==> src/rtl/pipe_hazard_ctrl.sv <==
// ============================================================================
// pipe_hazard_ctrl
// ----------------------------------------------------------------------------
// Purpose:
//   Sequences the write enables of a 5-stage pipeline (PC, IF/ID, ID/EX,
//   EX/MEM, MEM/WB) around hazards.
//     - Holds the front of the pipe and injects bubbles for BOOT_CYC clocks
//       after reset release.
//     - Stalls PC and IF/ID and bubbles ID/EX on a load-use hazard.
//     - Flushes IF/ID on a taken branch.
//     - Freezes the whole pipe while a data-memory access is outstanding.
//     - Raises a sticky error if a memory wait lasts MEM_TMO cycles.
//     - Keeps saturating stall/flush cycle counters.
//
// Parameters:
//   BOOT_CYC  cycles the pipe is held after reset release
//   MEM_TMO   MEM_WAIT cycles before err_o is raised
//   CNT_W     width of the performance counters
//
// Ports:
//   clk_i           clock, rising edge
//   rst_i           asynchronous reset, active low
//   ID_rs1_i        rs1 of the instruction in ID
//   ID_rs2_i        rs2 of the instruction in ID
//   ID_uses_rs2_i   instruction in ID reads rs2
//   EX_rd_i         rd held in ID/EX
//   EX_MemRead_i    MemRead held in ID/EX
//   branch_taken_i  branch in ID resolved taken
//   dmem_req_i      MEM stage has an access in flight
//   dmem_ack_i      data memory completes the access this cycle
//   PCWrite_o       PC update enable
//   IFID_Write_o    IF/ID update enable
//   IFID_Flush_o    IF/ID loads a NOP
//   IDEX_Bubble_o   zero all control fields entering ID/EX
//   pipe_hold_o     EX/MEM and MEM/WB hold their contents
//   err_o           sticky memory timeout flag
//   stall_cnt_o     cycles with PCWrite_o=0, saturating
//   flush_cnt_o     cycles with IFID_Flush_o=1, saturating
// ============================================================================
module pipe_hazard_ctrl #(
    parameter int BOOT_CYC = 2,
    parameter int MEM_TMO  = 64,
    parameter int CNT_W    = 16
) (
    input  logic             clk_i,
    input  logic             rst_i,
    input  logic [4:0]       ID_rs1_i,
    input  logic [4:0]       ID_rs2_i,
    input  logic             ID_uses_rs2_i,
    input  logic [4:0]       EX_rd_i,
    input  logic             EX_MemRead_i,
    input  logic             branch_taken_i,
    input  logic             dmem_req_i,
    input  logic             dmem_ack_i,
    output logic             PCWrite_o,
    output logic             IFID_Write_o,
    output logic             IFID_Flush_o,
    output logic             IDEX_Bubble_o,
    output logic             pipe_hold_o,
    output logic             err_o,
    output logic [CNT_W-1:0] stall_cnt_o,
    output logic [CNT_W-1:0] flush_cnt_o
);

    localparam int BOOT_W = (BOOT_CYC > 1) ? $clog2(BOOT_CYC) : 1;
    localparam int TMO_W  = $clog2(MEM_TMO + 1);

    typedef enum logic [1:0] {
        ST_BOOT,
        ST_RUN,
        ST_MEM_WAIT
    } state_t;

    state_t            r_state;
    logic [BOOT_W-1:0] r_boot_cnt;
    logic [TMO_W-1:0]  r_tmo_cnt;
    logic              r_err;
    logic [CNT_W-1:0]  r_stall_cnt;
    logic [CNT_W-1:0]  r_flush_cnt;

    logic w_freeze;
    logic w_load_use;

    // The freeze condition is evaluated identically in RUN and MEM_WAIT, so an
    // ack (or a dropped request) releases the pipe in the same cycle it arrives.
    assign w_freeze   = (r_state != ST_BOOT) && dmem_req_i && !dmem_ack_i;
    assign w_load_use = EX_MemRead_i && (EX_rd_i != 5'd0) &&
                        ((EX_rd_i == ID_rs1_i) ||
                         (ID_uses_rs2_i && (EX_rd_i == ID_rs2_i)));

    // Enable decode. A branch that loses to a stall is not recorded anywhere:
    // it stays in ID because IF/ID is held, so it wins once the stall clears.
    always_comb begin
        PCWrite_o     = 1'b1;
        IFID_Write_o  = 1'b1;
        IFID_Flush_o  = 1'b0;
        IDEX_Bubble_o = 1'b0;
        pipe_hold_o   = 1'b0;
        if (r_state == ST_BOOT) begin
            PCWrite_o     = 1'b0;
            IFID_Write_o  = 1'b0;
            IDEX_Bubble_o = 1'b1;
        end else if (w_freeze) begin
            PCWrite_o     = 1'b0;
            IFID_Write_o  = 1'b0;
            pipe_hold_o   = 1'b1;
        end else if (w_load_use) begin
            PCWrite_o     = 1'b0;
            IFID_Write_o  = 1'b0;
            IDEX_Bubble_o = 1'b1;
        end else if (branch_taken_i) begin
            IFID_Flush_o  = 1'b1;
        end
    end

    // State machine, timeout watchdog and performance counters. The counters
    // sample the decoded enables, so BOOT cycles count as stalls too.
    always_ff @(posedge clk_i or negedge rst_i) begin
        if (!rst_i) begin
            r_state     <= ST_BOOT;
            r_boot_cnt  <= '0;
            r_tmo_cnt   <= '0;
            r_err       <= 1'b0;
            r_stall_cnt <= '0;
            r_flush_cnt <= '0;
        end else begin
            if (!PCWrite_o && (r_stall_cnt != {CNT_W{1'b1}}))
                r_stall_cnt <= r_stall_cnt + CNT_W'(1);
            if (IFID_Flush_o && (r_flush_cnt != {CNT_W{1'b1}}))
                r_flush_cnt <= r_flush_cnt + CNT_W'(1);

            unique case (r_state)
                ST_BOOT: begin
                    if (r_boot_cnt == BOOT_W'(BOOT_CYC - 1))
                        r_state <= ST_RUN;
                    else
                        r_boot_cnt <= r_boot_cnt + BOOT_W'(1);
                end
                ST_RUN: begin
                    if (w_freeze) begin
                        r_state   <= ST_MEM_WAIT;
                        r_tmo_cnt <= '0;
                    end
                end
                ST_MEM_WAIT: begin
                    // The watchdog only flags; the pipe keeps waiting for the ack.
                    if (r_tmo_cnt != TMO_W'(MEM_TMO))
                        r_tmo_cnt <= r_tmo_cnt + TMO_W'(1);
                    if (r_tmo_cnt == TMO_W'(MEM_TMO - 1))
                        r_err <= 1'b1;
                    if (!dmem_req_i || dmem_ack_i)
                        r_state <= ST_RUN;
                end
                default: r_state <= ST_BOOT;
            endcase
        end
    end

    assign err_o       = r_err;
    assign stall_cnt_o = r_stall_cnt;
    assign flush_cnt_o = r_flush_cnt;

endmodule

==> config.mk <==
export PLATFORM = asap7
export DESIGN_NAME = pipe_hazard_ctrl
export DESIGN_NICKNAME = d
export VERILOG_FILES = /design/src/rtl/pipe_hazard_ctrl.sv
export SDC_FILE = /design/constraint.sdc
export NUM_CORES = 1
export LEC_CHECK = 0
export BUFFER_PORTS_ARGS = -buffer_cell BUFx2_ASAP7_75t_R
export CORE_MARGIN = 1.2
export CORE_UTILIZATION = 55
export CORNER = WC
export DETAILED_ROUTE_END_ITERATION = 6
export GPL_TIMING_DRIVEN = 0
export PLACE_DENSITY = 0.81
export SYNTH_ARGS = -nofsm -noshare
export SYNTH_HDL_FRONTEND = slang
export SYNTH_SLANG_ARGS = --single-unit
==> constraint.sdc <==
# times in ps, capacitances in fF
create_clock -name clk_i -period 940 [get_ports clk_i]
set_clock_uncertainty 10 [all_clocks]
set_input_delay 282 -clock clk_i [delete_from_list [all_inputs] [get_ports clk_i]]
set_output_delay 282 -clock clk_i [all_outputs]
set_load 10 [all_outputs]
==> asap7_excerpts/config.mk <==
# From asap7/config.mk (excerpt)
# The design's config.mk overrides what is set with ?=.
export DONT_USE_CELLS          = *x1p*_ASAP7* *xp*_ASAP7*
export DONT_USE_CELLS          += SDF* ICG*
export PLACE_DENSITY ?= 0.60
export MIN_ROUTING_LAYER       ?= M2
export MIN_CLK_ROUTING_LAYER   ?= M4
export MAX_ROUTING_LAYER       ?= M7
==> asap7_excerpts/tech.lef <==
# From asap7/lef/asap7_tech_1x_201209.lef (excerpt)
LAYER M2
  TYPE ROUTING ;
  DIRECTION HORIZONTAL ;
  WIDTH 0.018 ;
  PITCH 0.045 0.036 ;
END M2
LAYER M3
  TYPE ROUTING ;
  DIRECTION VERTICAL ;
  PITCH 0.036 ;
  WIDTH 0.018 ;
END M3
LAYER M4
  TYPE ROUTING ;
  DIRECTION HORIZONTAL ;
  PITCH 0.048 ;
  WIDTH 0.024 ;
END M4
LAYER M5
  TYPE ROUTING ;
  DIRECTION VERTICAL ;
  PITCH 0.048 ;
  WIDTH 0.024 ;
END M5
LAYER M6
  TYPE ROUTING ;
  DIRECTION HORIZONTAL ;
  PITCH 0.064 ;
  WIDTH 0.032 ;
END M6
LAYER M7
  TYPE ROUTING ;
  DIRECTION VERTICAL ;
  PITCH 0.064 ;
  WIDTH 0.032 ;
  TYPE ROUTING ;
  DIRECTION VERTICAL ;
END M7
# From asap7/lef/asap7sc7p5t_28_R_1x_220121a.lef (excerpt)
SITE asap7sc7p5t
  CLASS CORE ;
  SIZE 0.054 BY 0.270 ;
END asap7sc7p5t
==> asap7_excerpts/setRC.tcl <==
# From asap7/setRC.tcl (excerpt)
# kohm/um and fF/um, for estimates until the routed wires are extracted.
set_layer_rc -layer M2 -resistance 4.62311E-02 -capacitance 1.84542E-01
set_layer_rc -layer M3 -resistance 3.63251E-02 -capacitance 1.53955E-01
set_layer_rc -layer M4 -resistance 2.03083E-02 -capacitance 1.89434E-01
set_layer_rc -layer M5 -resistance 1.93005E-02 -capacitance 1.71593E-01
set_layer_rc -layer M6 -resistance 1.18619E-02 -capacitance 1.76146E-01
set_layer_rc -layer M7 -resistance 1.25311E-02 -capacitance 1.47030E-01
set_wire_rc -signal -resistance 3.23151E-02 -capacitance 1.73323E-01
set_wire_rc -clock -resistance 5.13971E-02 -capacitance 1.44549E-01
==> asap7_excerpts/cells.lib <==
/* Parts of the Liberty data used for synthesis and timing (excerpt, values as in the source).
   Cells: for some kinds of gate, the type with the most total area after synthesis (run 1). Some
   cells of the worst setup path after synthesis (run 1) are included. Delay tables are given for
   some arcs of that path, cut to the rows and columns near its slews and loads. Where several
   tables fit an arc's edges, the slowest sets its delay; tables that set no delay on this path are
   left out. Further tables are examples, with their first few index points only. Units and nominal
   conditions, the same in each file, are given once. Everything else is left out. */
/* asap7/lib/NLDM/asap7sc7p5t_INVBUF_RVT_SS_nldm_220122.lib.gz */
library (asap7sc7p5t_INVBUF_RVT_SS_nldm_211120) {
  delay_model : table_lookup;
  capacitive_load_unit (1,ff);
  leakage_power_unit : "1pW";
  time_unit : "1ps";
  voltage_unit : "1V";
  input_threshold_pct_fall : 50;
  input_threshold_pct_rise : 50;
  nom_temperature : 100;
  nom_voltage : 0.63;
  output_threshold_pct_fall : 50;
  output_threshold_pct_rise : 50;
  slew_lower_threshold_pct_fall : 10;
  slew_lower_threshold_pct_rise : 10;
  slew_upper_threshold_pct_fall : 90;
  slew_upper_threshold_pct_rise : 90;
  operating_conditions (PVT_0P63V_100C) {
    process : 1;
    temperature : 100;
    voltage : 0.63;
  }
  lu_table_template (delay_template_7x7_x1) {
    variable_1 : input_net_transition;
    variable_2 : total_output_net_capacitance;
  }
  cell (BUFx2_ASAP7_75t_R) {
    area : 0.0729;
    pin (Y) {
      direction : output;
      function : "A";
      max_capacitance : 92.16;
      timing () {
        related_pin : "A";
        timing_sense : positive_unate;
        timing_type : combinational;
        cell_fall (delay_template_7x7_x1) {
          index_1 ("20, 40, 80");
          index_2 ("5.76, 11.52, 23.04");
          values ( \
            "45.5072, 60.0092, 88.1342", \
            "52.5143, 66.8659, 94.9252", \
            "64.2226, 78.8034, 106.827" \
          );
        }
      }
    }
    pin (A) {
      direction : input;
      capacitance : 0.5065;
      rise_capacitance : 0.5065;
      fall_capacitance : 0.506375;
    }
  }
  cell (INVx1_ASAP7_75t_R) {
    area : 0.04374;
    leakage_power () {
      value : 707.158;
    }
    pin (Y) {
      direction : output;
      function : "!A";
      max_capacitance : 46.08;
    }
    pin (A) {
      direction : input;
      capacitance : 0.578766;
      rise_capacitance : 0.578766;
      fall_capacitance : 0.578112;
    }
  }
}
/* asap7/lib/NLDM/asap7sc7p5t_OA_RVT_SS_nldm_211120.lib.gz */
library (asap7sc7p5t_OA_RVT_SS_nldm_211120) {
  lu_table_template (delay_template_7x7_x1) {
    variable_1 : input_net_transition;
    variable_2 : total_output_net_capacitance;
  }
  cell (OA21x2_ASAP7_75t_R) {
    area : 0.10206;
    pin (Y) {
      direction : output;
      function : "(A1 * B) + (A2 * B)";
      max_capacitance : 92.16;
      timing () {
        related_pin : "A2";
        timing_sense : positive_unate;
        timing_type : combinational;
        cell_fall (delay_template_7x7_x1) {
          index_1 ("20, 40");
          index_2 ("1.44, 2.88");
          values ( \
            "40.2472, 45.5464", \
            "46.4492, 51.7218" \
          );
        }
      }
    }
    pin (A1) {
      direction : input;
      capacitance : 0.513005;
      rise_capacitance : 0.508331;
      fall_capacitance : 0.513005;
    }
    pin (A2) {
      direction : input;
      capacitance : 0.542924;
      rise_capacitance : 0.542924;
      fall_capacitance : 0.542145;
    }
    pin (B) {
      direction : input;
      capacitance : 0.531608;
      rise_capacitance : 0.531608;
      fall_capacitance : 0.525547;
    }
  }
  cell (OA31x2_ASAP7_75t_R) {
    area : 0.2187;
    pin (Y) {
      direction : output;
      function : "(A1 * B1) + (A2 * B1) + (A3 * B1)";
      max_capacitance : 92.16;
      timing () {
        related_pin : "B1";
        timing_sense : positive_unate;
        timing_type : combinational;
        when : "(A1 * !A2 * !A3)";
        cell_fall (delay_template_7x7_x1) {
          index_1 ("20, 40");
          index_2 ("1.44, 2.88");
          values ( \
            "45.6866, 51.8657", \
            "53.2874, 59.4536" \
          );
        }
      }
    }
    pin (A1) {
      direction : input;
      capacitance : 0.82115;
      rise_capacitance : 0.811199;
      fall_capacitance : 0.82115;
    }
    pin (A2) {
      direction : input;
      capacitance : 0.825409;
      rise_capacitance : 0.817764;
      fall_capacitance : 0.825409;
    }
    pin (A3) {
      direction : input;
      capacitance : 1.00409;
      rise_capacitance : 1.00409;
      fall_capacitance : 1.00095;
    }
    pin (B1) {
      direction : input;
      capacitance : 0.466158;
      rise_capacitance : 0.466158;
      fall_capacitance : 0.460457;
    }
  }
}
/* asap7/lib/NLDM/asap7sc7p5t_SEQ_RVT_SS_nldm_220123.lib */
library (asap7sc7p5t_SEQ_RVT_SS_nldm_220123) {
  power_lut_template (passive_power_template_7x1) {
    variable_1 : input_transition_time;
  }
  cell (DFFASRHQNx1_ASAP7_75t_R) {
    area : 0.37908;
    leakage_power () {
      value : 4004.39;
    }
    pin (QN) {
      direction : output;
      function : "IQN";
      max_capacitance : 46.08;
    }
    pin (CLK) {
      direction : input;
      capacitance : 0.433982;
      rise_capacitance : 0.433982;
      fall_capacitance : 0.433396;
      internal_power () {
        when : "(!D * !RESETN * !SETN * !QN)";
        rise_power (passive_power_template_7x1) {
          index_1 ("5, 10");
          values ( \
            "0.212268, 0.210696" \
          );
        }
      }
    }
    pin (D) {
      direction : input;
      capacitance : 0.527811;
      rise_capacitance : 0.527811;
      fall_capacitance : 0.521693;
    }
    pin (RESETN) {
      direction : input;
      capacitance : 0.704025;
      rise_capacitance : 0.704025;
      fall_capacitance : 0.701066;
    }
    pin (SETN) {
      direction : input;
      capacitance : 1.02641;
      rise_capacitance : 1.02641;
      fall_capacitance : 1.0259;
    }
    ff (IQN,IQNN) {
      clear : "!SETN";
      clocked_on : "CLK";
      next_state : "!D";
      preset : "!RESETN";
    }
  }
}
/* asap7/lib/NLDM/asap7sc7p5t_SIMPLE_RVT_SS_nldm_211120.lib.gz */
library (asap7sc7p5t_SIMPLE_RVT_SS_nldm_211120) {
  lu_table_template (delay_template_7x7_x1) {
    variable_1 : input_net_transition;
    variable_2 : total_output_net_capacitance;
  }
  power_lut_template (power_template_7x7_x1) {
    variable_1 : input_transition_time;
    variable_2 : total_output_net_capacitance;
  }
  cell (AND2x2_ASAP7_75t_R) {
    area : 0.08748;
    pin (Y) {
      direction : output;
      function : "(A * B)";
      max_capacitance : 92.16;
      timing () {
        related_pin : "B";
        timing_sense : positive_unate;
        timing_type : combinational;
        cell_fall (delay_template_7x7_x1) {
          index_1 ("80, 160");
          index_2 ("5.76, 11.52");
          values ( \
            "65.2995, 79.9126", \
            "81.4372, 96.4364" \
          );
        }
      }
    }
    pin (A) {
      direction : input;
      capacitance : 0.447496;
      rise_capacitance : 0.447496;
      fall_capacitance : 0.437154;
    }
    pin (B) {
      direction : input;
      capacitance : 0.490388;
      rise_capacitance : 0.489888;
      fall_capacitance : 0.490388;
    }
  }
  cell (AND3x1_ASAP7_75t_R) {
    area : 0.08748;
    leakage_power () {
      value : 1507.8;
    }
    pin (Y) {
      direction : output;
      function : "(A * B * C)";
      max_capacitance : 46.08;
    }
    pin (A) {
      direction : input;
      capacitance : 0.548668;
      rise_capacitance : 0.547046;
      fall_capacitance : 0.548668;
    }
    pin (B) {
      direction : input;
      capacitance : 0.511133;
      rise_capacitance : 0.511133;
      fall_capacitance : 0.501984;
    }
    pin (C) {
      direction : input;
      capacitance : 0.510343;
      rise_capacitance : 0.510343;
      fall_capacitance : 0.499426;
    }
  }
  cell (OR4x1_ASAP7_75t_R) {
    area : 0.10206;
    leakage_power () {
      value : 1032.95;
    }
    pin (Y) {
      direction : output;
      function : "(A) + (B) + (C) + (D)";
      max_capacitance : 46.08;
    }
    pin (A) {
      direction : input;
      capacitance : 0.553988;
      rise_capacitance : 0.553988;
      fall_capacitance : 0.55117;
    }
    pin (B) {
      direction : input;
      capacitance : 0.50988;
      rise_capacitance : 0.503481;
      fall_capacitance : 0.50988;
    }
    pin (C) {
      direction : input;
      capacitance : 0.505853;
      rise_capacitance : 0.497947;
      fall_capacitance : 0.505853;
    }
    pin (D) {
      direction : input;
      capacitance : 0.524946;
      rise_capacitance : 0.515291;
      fall_capacitance : 0.524946;
    }
  }
  cell (OR5x1_ASAP7_75t_R) {
    area : 0.11664;
    pin (Y) {
      direction : output;
      function : "(A) + (B) + (C) + (D) + (E)";
      max_capacitance : 46.08;
      timing () {
        related_pin : "E";
        timing_sense : positive_unate;
        timing_type : combinational;
        cell_fall (delay_template_7x7_x1) {
          index_1 ("10, 20, 40");
          index_2 ("0.72, 1.44");
          values ( \
            "71.802, 78.8959", \
            "73.7134, 80.7947", \
            "76.7967, 83.8743" \
          );
        }
      }
    }
    pin (A) {
      direction : input;
      capacitance : 0.483058;
      rise_capacitance : 0.483058;
      fall_capacitance : 0.480976;
    }
    pin (B) {
      direction : input;
      capacitance : 0.434739;
      rise_capacitance : 0.428503;
      fall_capacitance : 0.434739;
    }
    pin (C) {
      direction : input;
      capacitance : 0.433194;
      rise_capacitance : 0.425076;
      fall_capacitance : 0.433194;
    }
    pin (D) {
      direction : input;
      capacitance : 0.434474;
      rise_capacitance : 0.424912;
      fall_capacitance : 0.434474;
    }
    pin (E) {
      direction : input;
      capacitance : 0.47167;
      rise_capacitance : 0.461119;
      fall_capacitance : 0.47167;
    }
  }
  cell (XNOR2x1_ASAP7_75t_R) {
    area : 0.17496;
    leakage_power () {
      value : 3323.63;
    }
    pin (Y) {
      direction : output;
      function : "(A * B) + (!A * !B)";
      max_capacitance : 46.08;
      internal_power () {
        related_pin : "B";
        when : "!A";
        rise_power (power_template_7x7_x1) {
          index_1 ("5, 10, 20");
          index_2 ("0.72, 1.44");
          values ( \
            "0.231946, 0.232779", \
            "0.229347, 0.230147", \
            "0.22678, 0.228015" \
          );
        }
      }
    }
    pin (A) {
      direction : input;
      capacitance : 1.3931;
      rise_capacitance : 1.38115;
      fall_capacitance : 1.3931;
    }
    pin (B) {
      direction : input;
      capacitance : 1.40192;
      rise_capacitance : 1.39616;
      fall_capacitance : 1.40192;
    }
  }
  cell (XOR2x2_ASAP7_75t_R) {
    area : 0.16038;
    pin (Y) {
      direction : output;
      function : "(A * !B) + (!A * B)";
      max_capacitance : 92.16;
      timing () {
        related_pin : "B";
        timing_sense : positive_unate;
        timing_type : combinational;
        when : "!A";
        cell_fall (delay_template_7x7_x1) {
          index_1 ("5, 10");
          index_2 ("1.44, 2.88");
          values ( \
            "40.0681, 45.6265", \
            "41.4099, 46.9765" \
          );
        }
      }
    }
    pin (A) {
      direction : input;
      capacitance : 0.847255;
      rise_capacitance : 0.783507;
      fall_capacitance : 0.847255;
    }
    pin (B) {
      direction : input;
      capacitance : 0.901156;
      rise_capacitance : 0.901156;
      fall_capacitance : 0.893152;
    }
  }
}
# The excerpt's cells in the synthesized netlist (run 1)
synth_cells_by_type:
  columns: ["lib_cell", "count", "area_um2"]
  rows:
  - ["DFFASRHQNx1", 43, 16.300]
  - ["XNOR2x1", 13, 2.274]
  - ["OR4x1", 20, 2.041]
  - ["INVx1", 45, 1.968]
  - ["XOR2x2", 8, 1.283]
  - ["AND3x1", 12, 1.050]
  - ["OA21x2", 7, 0.714]
  - ["AND2x2", 7, 0.612]
  - ["BUFx2", 7, 0.510]
  - ["OR5x1", 4, 0.467]
  - ["OA31x2", 1, 0.219]
  - ["other types (21)", 88, 9.754]
  - ["total", 255, 37.194]

# Cell delays on the worst setup path before layout (run 1)
# OpenSTA, ideal clock, no wires.
synth_launch:
  path_type: "input-to-output"
  input_arrival_ps: 282.0
synth_arcs:
  columns: ["lib_cell", "arc", "edge_in_out", "in_slew_ps", "output_load_fF", "cell_delay_ps", "t_out_ps"]
  rows:
  - ["XOR2x2", "B -> Y", "fall -> fall", 0.0, 1.43, 38.7, 320.7]
  - ["OR5x1", "E -> Y", "fall -> fall", 18.8, 0.46, 70.9, 391.6]
  - ["OA31x2", "B1 -> Y", "fall -> fall", 23.2, 1.39, 46.7, 438.3]
  - ["OA21x2", "A2 -> Y", "fall -> fall", 20.3, 1.96, 42.3, 480.5]
  - ["BUFx2", "A -> Y", "fall -> fall", 20.4, 16.85, 73.2, 553.7]
  - ["AND2x2", "B -> Y", "fall -> fall", 89.2, 10.00, 78.0, 631.7]
synth_capture:
  t_arrival_ps: 631.7
  t_required_ps: 648.0
  slack_ps: 16.3

==> results of run 1 <==
## repair_timing
action,CTS,global route
setup buffers,4,0
resized for setup,0,0
endpoints found under the setup margin,3,0
## logic make-up after synthesis
kind of cell	Yosys count
AOI/OAI and AO/OA	27
and+or+nand+nor	95
DFF	43
xor gates and xnor gates	34
buffers and inverters	55
other	1
## state kept, by name (all words and copies together), names as in the netlist
signal	flops
err_o	1
r_tmo_cnt	7
stall_cnt_o	16
r_state	2
flush_cnt_o	16
r_boot_cnt	1
## stage by stage
| stage | hold slack, ps | setup WS (ps) | cells | power, mW | util |
|---|---|---|---|---|---|
| 4_1_cts | 69.9 | 22.1 | 425 | 0.248 | 0.721 |
| 2_1_floorplan | 67.6 | 16.3 | 297 | 0.196 | - |
| 5_1_grt | 71.6 | 11.9 | 425 | 0.255 | 0.721 |
| 3_3_place_gp | 71.4 | -35.5 | 414 | 0.222 | 0.705 |
| 6_report | 69.5 | 23.1 | 425 | 0.247 | 0.721 |
| 3_5_place_dp | 71.4 | -33.7 | 414 | 0.224 | 0.705 |
## final cells by class
class / instances / area share
repair buffers: 63 / 0.101
clock inverters: 2 / 0.00380
multi-input cells: 156 / 0.391
clock buffers: 6 / 0.0123
inverters: 46 / 0.0440
flip-flops and latches: 43 / 0.354
plain buffers: 8 / 0.0158
tie cells: 43 / 0.0408
well taps: 58 / 0.0367
## Yosys cell counts (3+ instances only)
cell and n:
AND2x2 7, AND3x1 12, AND4x1 8, AO21x1 3
AOI21x1 5, BUFx2 7, DFFASRHQNx1 43, INVx1 45
NAND2x1 11, NOR2x1 12, OA21x2 7, OAI21x1 4
OR2x2 4, OR3x1 12, OR4x1 20, OR5x1 4
XNOR2x1 13, XNOR2x2 13, XOR2x2 8
## metal layers
metal | part of all wire | vias up | wire length [um] | track usage
M7 | 0 | - | 0 | 0
M6 | 0 | 0 | 0 | 0
M5 | 0.039 | 0 | 27 | 0.0247
M4 | 0.11 | 37 | 75 | 0.0303
M3 | 0.51 | 176 | 347 | 0.158
M2 | 0.34 | 1446 | 234 | 0.166
M1 | - | 1006 | - | -
## critical path, stage by stage
cell	delay (ps)
BUFx2	33
XOR2x2	47
OR5x1	69
OA31x2	48
OA21x2	53
AND2x2	38
BUFx2	53
## path summary, 6_finish.rpt
kind	from	endpoint	slack [ps]
worst min-delay path	err_o$_DFFE_PN0P_	err_o$_DFFE_PN0P_	69
worst max-delay path	EX_rd_i[3]	IFID_Flush_o	23
worst max register to register	stall_cnt_o[0]$_DFFE_PN0P_	stall_cnt_o[13]$_DFFE_PN0P_	361
worst min register to register	err_o$_DFFE_PN0P_	err_o$_DFFE_PN0P_	69
min in group asynchronous	rst_i	r_tmo_cnt[4]$_DFFE_PN0P_	238
max in group asynchronous	rst_i	stall_cnt_o[0]$_DFFE_PN0P_	615
## power breakdown
group / switching (mW) / total (mW) / internal (mW)
logic: 0.0965 / 0.144 / 0.0471
clock network: 0.0143 / 0.0231 / 0.00878
registers: 0.0174 / 0.0798 / 0.0623
==> impl_summary.txt, run 1 <==
----------------------------------------------------
[Status]
  Result of the run ... completed

[Detailed routing]
  Remaining design rule violation count ... 0
  Number of vias per cell after detailed routing ... 6.27
  Vias ... 2665
  Remaining antenna violation count ... 0
  Average wire per standard cell ... 1.61 um
  Number of iterations in the first detailed-routing pass ... 2
  1st-iter DRT viols ... 37
  Wire length after detailed routing ... 685 um

[STA]
  Slew Viols, Final ... 0
  Setup tns final ... 0 ps
  Worst slew margin relative to its limit ... 0.103
  Unrepaired setup endpoints after global routing ... false
  Final number of setup-violating endpoints ... 0
  Final number of hold-violating endpoints ... 0
  Post-route minimum period ... between 900 and 1000 ps
  Crit share post-route ... 0.975
  Highest achievable clock rate ... 1090 MHz
  Pin slew with the least headroom to its limit ... roughly 290 ps

[Floorplanning]
  Site Rows ... 29
  Placeable Area ... 63.8 um^2
  Die height ... 10.6 um
  X dimension of the die ... between 10 and 15 um
  Number of ports placed on the die boundary ... 60
  Initial core utilization ... 0.583
  Die area ... between 100 and 150 um^2

[CTS]
  Clock insertion delay at the later pin of the skew report ... 83 ps
  Cell chosen for the clock root ... BUFx2
  Number of hold buffers added after CTS ... 0
  Clock transition at the registers of the reported paths ... 63 ps
  CTS tree ... built
  Number of clock sinks seen by CTS ... 43
  Maximum count of clock buffers along a single path ... 2
  Number of buffers created by CTS ... 5
  Max H-tree Level ... 2

[Flow run]
  MaxCap Viol Count ... 0

[Logic synthesis]
  Top cells by area, synth ... DFFASRHQNx1 44%, XNOR2x1 6.1%, XNOR2x2 5.6%, OR4x1 5.5%, INVx1 5.3%
  Synth Register Bits ... 43
  Share of synthesized cell area in full adder, half adder and majority cells ... 0
  Post-synthesis share of cell area spent on and, or, nand and nor gates ... 0.242
  Share of the synthesized area in the top cell type ... 0.438
  Commonest register cell after synthesis ... DFFASRHQNx1
  Number of distinct library cells after synthesis ... 32
  Sequential-to-total area share from yosys stat ... 0.438
  Post-synthesis instance total ... 255
  Synthesized-area fraction occupied by ao, oa, aoi and oai cells ... 0.0909
  Share of async-settable or async-resettable flops after synthesis ... 1.00
  Area share of xor/xnor cells in the synthesized design ... 0.152
  Number of warnings reported in the yosys synthesis log ... 1
  Average footprint of a synthesized cell ... 0.146 um^2
  Main combinational cell family by area after synthesis ... simple AND/OR/NAND/NOR gates
  Synthesized area ... 37.2 um^2
  Most area-hungry cell type in the Yosys netlist ... DFFASRHQNx1

[Setup path]
  Critical path class ... in2out
  Path depth of the worst reg2reg path ... 7
  Worst EP required ... 648 ps
  Worst setup SP type ... primary input
  Type of element capturing the critical path ... primary output
  Arrival @ worst endpoint ... 625 ps
  Top fanout value on the critical path ... 7

[Pwr]
  Maximum VDD drop ... 1.65 mV
  Total power density per cell area ... approximately 5400 nW/um^2
  Lkg Pwr ... 444 nW

[Min path]
  Count of cells along the worst hold path ... 1
  Type of the tightest min-delay check ... reg2reg

[Finish]
  Most frequent standard cell in the layout excluding fill and tap cells ... BUFx2
  Antenna cells ... 0
  Layout-stage area growth over the synthesis result ... 23.8%
  Final-stage net count ... 388
  Count of fill cells added during filler insertion ... 370
  Commonest cells after routing, fill and taps aside ... 73 x BUFx2, 45 x INVx1, 43 x DFFASRHQNx1, 43 x TIEHIx1, 20 x OR4x1
  Proportion of layout cells with a drive suffix above 1 ... 0.341
  Final design instance area without fill ... about 46 um^2
  Multi-input logic area ... ~18 um^2
  Seq. cell area ... 16.3 um^2

[Global routing]
  Global-route usage over all layers ... 0.0776
  GRT overflow ... 0
  First-pass GRT wire length ... 1.15 mm
  Maximum number of pins on one net before global-route repair ... 44
  Number of global-route vias before repair ... 2545

[Placed design]
  Buffers on Ports ... 59
  Global placement routability congestion ... between 0.5 and 0.6
  Final HPWL DP ... 552 um
  Placed inst area ... 45.0 um^2

----------------------------------------------------
No activity file was read; power rests on OpenSTA's default activity.
==> inputs of run 2 (changes only) <==
MAX_ROUTING_LAYER = M5   (was unset)
==> impl_summary.txt, run 2 (synthesis gave the netlist of run 1 again) <==
----------------------------------------------------
[STA]
  Slew Viols, Final ... 0 (unchanged)
  Worst slew margin relative to its limit ... 0.0931 (was 0.103)
  Unrepaired setup endpoints after global routing ... false (unchanged)
  Slack of the critical path ... 23.1 ps (about the same)
  Crit share post-route ... 0.975 (about the same)
  Final number of hold-violating endpoints ... 0 (unchanged)
  Final number of setup-violating endpoints ... 0 (unchanged)
  Setup tns final ... 0 ps (unchanged)
  Post-route minimum period ... 917 ps (about the same)
  Pin slew with the least headroom to its limit ... 290 ps (was 287 ps)
  Highest achievable clock rate ... 1090 MHz (about the same)

[Floorplanning]
  Die area ... 113 um^2 (unchanged)
  Die height ... 10.6 um (unchanged)
  X dimension of the die ... 10.6 um (unchanged)
  Number of ports placed on the die boundary ... 60 (unchanged)
  Placeable Area ... 63.8 um^2 (unchanged)
  Site Rows ... 29 (unchanged)
  Initial core utilization ... 0.583 (unchanged)

[Min path]
  Type of the tightest min-delay check ... reg2reg (unchanged)
  Hold Startpoint ... err_o$_DFFE_PN0P_ (unchanged)

[Detailed routing]
  Number of iterations in the first detailed-routing pass ... 4 (was 2)
  Number of vias per cell after detailed routing ... 6.25 (was 6.27)
  M4 routed wirelength ... 67 um (was 75 um)
  Vias ... 2656 (was 2665)
  1st-iter DRT viols ... 65 (was 37)
  Wire length after detailed routing ... 683 um (was 685 um)
  Routed wl M3 ... 344 um (was 347 um)
  Total routed wire length on the M2 layer ... 243 um (was 234 um)
  Remaining design rule violation count ... 0 (unchanged)
  Average wire per standard cell ... 1.61 um (about the same)
  Remaining antenna violation count ... 0 (unchanged)

[CTS]
  # Post-CTS Setup Buffers ... 4 (unchanged)
  Clock insertion delay at the later pin of the skew report ... 83 ps (about the same)
  Clock transition at the registers of the reported paths ... 64 ps (was 63 ps)
  Total of cells resized after clock tree synthesis ... 0 (unchanged)
  Number of hold buffers added after CTS ... 0 (unchanged)
  Number of clock sinks seen by CTS ... 43 (unchanged)
  Cell chosen for the clock root ... BUFx2 (unchanged)
  Maximum count of clock buffers along a single path ... 2 (unchanged)
  CTS tree ... built (unchanged)
  Max H-tree Level ... 2 (unchanged)
  Number of buffers created by CTS ... 5 (unchanged)

[Finish]
  Commonest cells after routing, fill and taps aside ... 73 x BUFx2, 45 x INVx1, 43 x DFFASRHQNx1, 43 x TIEHIx1, 20 x OR4x1 (unchanged)
  Layout-stage area growth over the synthesis result ... 23.8% (unchanged)
  Proportion of layout cells with a drive suffix above 1 ... 0.341 (unchanged)
  Most frequent standard cell in the layout excluding fill and tap cells ... BUFx2 (unchanged)
  Final-stage net count ... 388 (unchanged)
  Antenna cells ... 0 (unchanged)

[Setup path]
  Slowest cell on the critical path ... OR5x1 (unchanged)
  Buffers plus inverters on the worst setup path ... 2 (unchanged)
  Worst setup path startpoint ... EX_rd_i[3] (unchanged)
  Type of element capturing the critical path ... primary output (unchanged)
  Crit path top cell by count ... BUFx2 (unchanged)
  Arrival @ worst endpoint ... 625 ps (about the same)
  Top fanout value on the critical path ... 7 (unchanged)
  Worst EP required ... 648 ps (about the same)
  Critical path class ... in2out (unchanged)
  Origin of the critical flop-to-flop path ... stall_cnt_o[0]$_DFFE_PN0P_ (unchanged)
  Worst setup SP type ... primary input (unchanged)
  Largest stage delay on the critical path ... 69 ps (about the same)
  Crit path cell chain ... BUFx2, XOR2x2, OR5x1, OA31x2, OA21x2, AND2x2, BUFx2 (unchanged)
  Largest delay contributor family on the critical path ... simple AND/OR/NAND/NOR gates (unchanged)

[Pwr]
  Lkg Pwr ... 444 nW (unchanged)
  Maximum VDD drop ... 1.65 mV (about the same)
  Total power density per cell area ... 5360 nW/um^2 (about the same)

[Global routing]
  First-pass GRT wire length ... 1.14 mm (was 1.15 mm)
  GRT overflow ... 0 (unchanged)
  Maximum number of pins on one net before global-route repair ... 44 (unchanged)
  Number of global-route vias before repair ... 2549 (was 2545)
  Global-route usage over all layers ... 0.101 (was 0.0776)

[Placed design]
  Buffers on Ports ... 59 (unchanged)
  Post-placement worst setup slack ... -33.8 ps (was -33.7 ps)
  Final HPWL DP ... 552 um (unchanged)
  Global placement routability congestion ... 0.585 (was 0.544)

[Status]
  Result of the run ... completed (unchanged)

[Flow run]
  MaxCap Viol Count ... 0 (unchanged)

----------------------------------------------------
==> run 2: cell type report <==
cell class                 instances  area, um^2
fill                             370        17.8
sequential                        43        16.3
clock inverter                     2       0.175
inverter                          46        2.03
tie                               43        1.88
buffer                             8       0.729
timing repair buffer              63        4.67
clock buffer                       6       0.569
multi-input combinational        156        18.0
tap                               58        1.69
==> run 2: worst register-to-register path: stages, from the launching register on <==
cell and delay, ps:
DFFASRHQNx1 135, OR4x1 83, OR4x1 84, OR5x1 90, NOR2x1 40, BUFx6f 43
OR4x1 35, XNOR2x1 34
==> run 2: where the power goes <==
group / leakage, nW / switching (mW) / internal [mW] / total, mW
Clock: 11.8 / 0.0143 / 0.00878 / 0.0231
Combinational: 325 / 0.0966 / 0.0471 / 0.144
Sequential: 108 / 0.0173 / 0.0623 / 0.0797
==> run 2: path summary, 6_finish.rpt <==
check                                                   end  slack [ps]  depth (start not counted)
worst max-delay path                           IFID_Flush_o          23                          7
worst min-delay path                      err_o$_DFFE_PN0P_          70                          1
max in group asynchronous        stall_cnt_o[0]$_DFFE_PN0P_         614                          1
min in group asynchronous          r_tmo_cnt[4]$_DFFE_PN0P_         238                          1
worst max register to register  stall_cnt_o[13]$_DFFE_PN0P_         362                          7
worst min register to register            err_o$_DFFE_PN0P_          70                          1
==> run 2: layer usage <==
layer  vias up  global-route usage  part of all wire
M5           0              0.0247             0.040
M2        1433               0.168              0.36
M4          37              0.0274             0.098
M1        1007                   -                 -
M3         179               0.158              0.50
M6           0                   -                 0
M7           -                   -                 0
==> run 2: through the flow <==
stage	utilization	instances	total power [mW]	instance area [um^2]	hold slack (ps)
2_1_floorplan	-	297	0.196	39.0	67.6
3_3_place_gp	0.705	414	0.222	45.0	71.4
3_5_place_dp	0.705	414	0.224	45.0	71.5
4_1_cts	0.721	425	0.248	46.1	69.9
5_1_grt	0.721	425	0.255	46.1	71.6
6_report	0.721	425	0.247	46.1	69.7
==> inputs of run 3 (changes only) <==
SKIP_CTS_REPAIR_TIMING = 1   (was unset)
clock period = 915 ps   (was 940 ps; I/O delays follow)
==> impl_summary.txt, run 3 (synthesis gave the netlist of run 1 again) <==
----------------------------------------------------
[Status]
  Result of the run ... completed (unchanged)

[CTS]
  Max H-tree Level ... 2 (unchanged)
  Maximum count of clock buffers along a single path ... 2 (unchanged)
  Clock insertion delay at the later pin of the skew report ... 84 ps (was 83 ps)
  Number of buffers created by CTS ... 5 (unchanged)
  Cell chosen for the clock root ... BUFx2 (unchanged)
  Clock transition at the registers of the reported paths ... 64 ps (about the same)
  CTS tree ... built (unchanged)
  Number of clock sinks seen by CTS ... 43 (unchanged)

[Global routing]
  GRT overflow ... 0 (unchanged)
  Number of global-route vias before repair ... 2547 (was 2549)
  First-pass GRT wire length ... 1.14 mm (about the same)
  Global-route usage over all layers ... 0.101 (about the same)
  Maximum number of pins on one net before global-route repair ... 44 (unchanged)

[STA]
  Post-route minimum period ... 903 ps
  Highest achievable clock rate ... around 1100 MHz
  Final number of hold-violating endpoints ... 0 (unchanged)
  Final number of setup-violating endpoints ... 0 (unchanged)
  Crit share post-route ... 0.987
  Pin slew with the least headroom to its limit ... 293 ps (was 290 ps)
  Worst slew margin relative to its limit ... 0.0830 (was 0.0931)
  Slew Viols, Final ... 0 (unchanged)
  Unrepaired setup endpoints after global routing ... false (unchanged)

[Min path]
  Count of cells along the worst hold path ... 1 (unchanged)
  Capture endpoint of the worst hold path ... err_o$_DFFE_PN0P_ (unchanged)
  Hold Startpoint ... err_o$_DFFE_PN0P_ (unchanged)
  Type of the tightest min-delay check ... reg2reg (unchanged)

[Setup path]
  Worst EP required ... 631 ps (was 648 ps)
  Path depth of the worst reg2reg path ... 7 (unchanged)
  Worst setup SP type ... primary input (unchanged)
  Origin of the critical flop-to-flop path ... stall_cnt_o[0]$_DFFE_PN0P_ (unchanged)
  Type of element capturing the critical path ... primary output (unchanged)
  Top fanout value on the critical path ... 8 (was 7)
  Internal reg-to-reg setup slack ... 338 ps (was 362 ps)
  Arrival @ worst endpoint ... 619 ps (was 625 ps)
  Endpoint of the worst register-to-register path ... stall_cnt_o[13]$_DFFE_PN0P_ (unchanged)
  Critical path class ... in2out (unchanged)

[Pwr]
  Pwr Total ... 255 uW (was 247 uW)
  Lkg Pwr ... 448 nW (was 444 nW)
  Maximum VDD drop ... 1.68 mV (was 1.65 mV)
  Total power density per cell area ... 5510 nW/um^2 (was 5360 nW/um^2)

[Detailed routing]
  Top layer in use ... M5 (unchanged)
  M4 routed wirelength ... 67 um (unchanged)
  Number of iterations in the first detailed-routing pass ... 4 (unchanged)
  Vias ... 2657 (was 2656)
  Number of vias per cell after detailed routing ... 6.21 (was 6.25)
  1st-iter DRT viols ... 45 (was 65)
  Wire length after detailed routing ... 684 um (was 683 um)
  Total routed wire length on the M2 layer ... 244 um (was 243 um)
  Remaining antenna violation count ... 0 (unchanged)
  Remaining design rule violation count ... 0 (unchanged)
  Routed wl M3 ... 346 um (was 344 um)
  Average wire per standard cell ... 1.60 um (was 1.61 um)

[Floorplanning]
  Placeable Area ... 63.8 um^2 (unchanged)
  Die height ... 10.6 um (unchanged)
  Number of ports placed on the die boundary ... 60 (unchanged)
  X dimension of the die ... 10.6 um (unchanged)
  Die area ... 113 um^2 (unchanged)
  Site Rows ... 29 (unchanged)
  Initial core utilization ... 0.583 (unchanged)

[Flow run]
  MaxCap Viol Count ... 0 (unchanged)

[Finish]
  Final-stage net count ... 391 (was 388)
  Layout-stage area growth over the synthesis result ... 24.5% (was 23.8%)
  Commonest cells after routing, fill and taps aside ... 75 x BUFx2, 45 x INVx1, 43 x DFFASRHQNx1, 43 x TIEHIx1, 20 x OR4x1 (was 73 x BUFx2, 45 x INVx1, 43 x DFFASRHQNx1, 43 x TIEHIx1, 20 x OR4x1)
  Proportion of layout cells with a drive suffix above 1 ... 0.346 (was 0.341)
  Antenna cells ... 0 (unchanged)
  Layout Utilization ... 0.725 (was 0.721)
  Most frequent standard cell in the layout excluding fill and tap cells ... BUFx2 (unchanged)
  Post-route insts no fill ... 428 (was 425)

[Placed design]
  Final HPWL DP ... 552 um (unchanged)
  Number of placed cells counting well taps ... 414 (unchanged)
  Buffers on Ports ... 59 (unchanged)
  Global placement routability congestion ... 0.585 (unchanged)

----------------------------------------------------
==> run 3: cell count changes in the layout (fill, tap and decap cells not counted), sizes merged <==
cell  delta
BUF      +3
==> run 3: worst max path at each step <==
stage,end,cells after the start,from
2_1_floorplan,IFID_Flush_o,6,ID_rs1_i[2]
3_3_place_gp,IFID_Flush_o,8,EX_rd_i[3]
3_5_place_dp,IFID_Flush_o,8,EX_rd_i[3]
4_1_cts,IFID_Flush_o,8,EX_rd_i[3]
5_1_grt,IFID_Write_o,7,EX_rd_i[3]
6_report,PCWrite_o,7,EX_rd_i[3]
==> run 3: layout make-up <==
type / count / area [um^2]
Buffer: 8 / 0.729
Clock buffer: 6 / 0.569
Clock inverter: 2 / 0.175
Fill cell: 373 / 17.6
Inverter: 46 / 2.03
Multi-Input combinational cell: 156 / 18.0
Sequential cell: 43 / 16.3
Tap cell: 58 / 1.69
Tie cell: 43 / 1.88
Timing Repair Buffer: 66 / 4.90
==> run 3: metrics by stage <==
step                area (um^2)  setup slack [ps]  TNS, ps  hold WS, ps
floorplan                  39.0              6.33        0         67.6
global placement           45.0             -45.5     -104         71.4
detailed placement         45.0             -43.8    -99.4         71.5
CTS                        45.8             -43.4    -98.4         69.9
global route               46.3             0.912        0         71.6
finish                     46.3              11.6        0         69.4
==> run 3: report_power, final <==
group          internal (mW)  switching [mW]
Sequential            0.0641          0.0178
Clock                0.00902          0.0148
Combinational         0.0494          0.0994
Total                  0.122           0.132
==> run 3: layer usage <==
layer	track usage	vias up
M1	-	1013
M2	0.170	1444
M3	0.156	165
M4	0.0274	35
M5	0.0247	0
M6	-	0
M7	-	-
==> run 3: worst max-delay path, cell delays in order <==
cell and delay [ps]:
BUFx2 33, XOR2x2 47, OR5x1 69, OA31x2 48
OA21x2 55, BUFx2 38, BUFx2 53
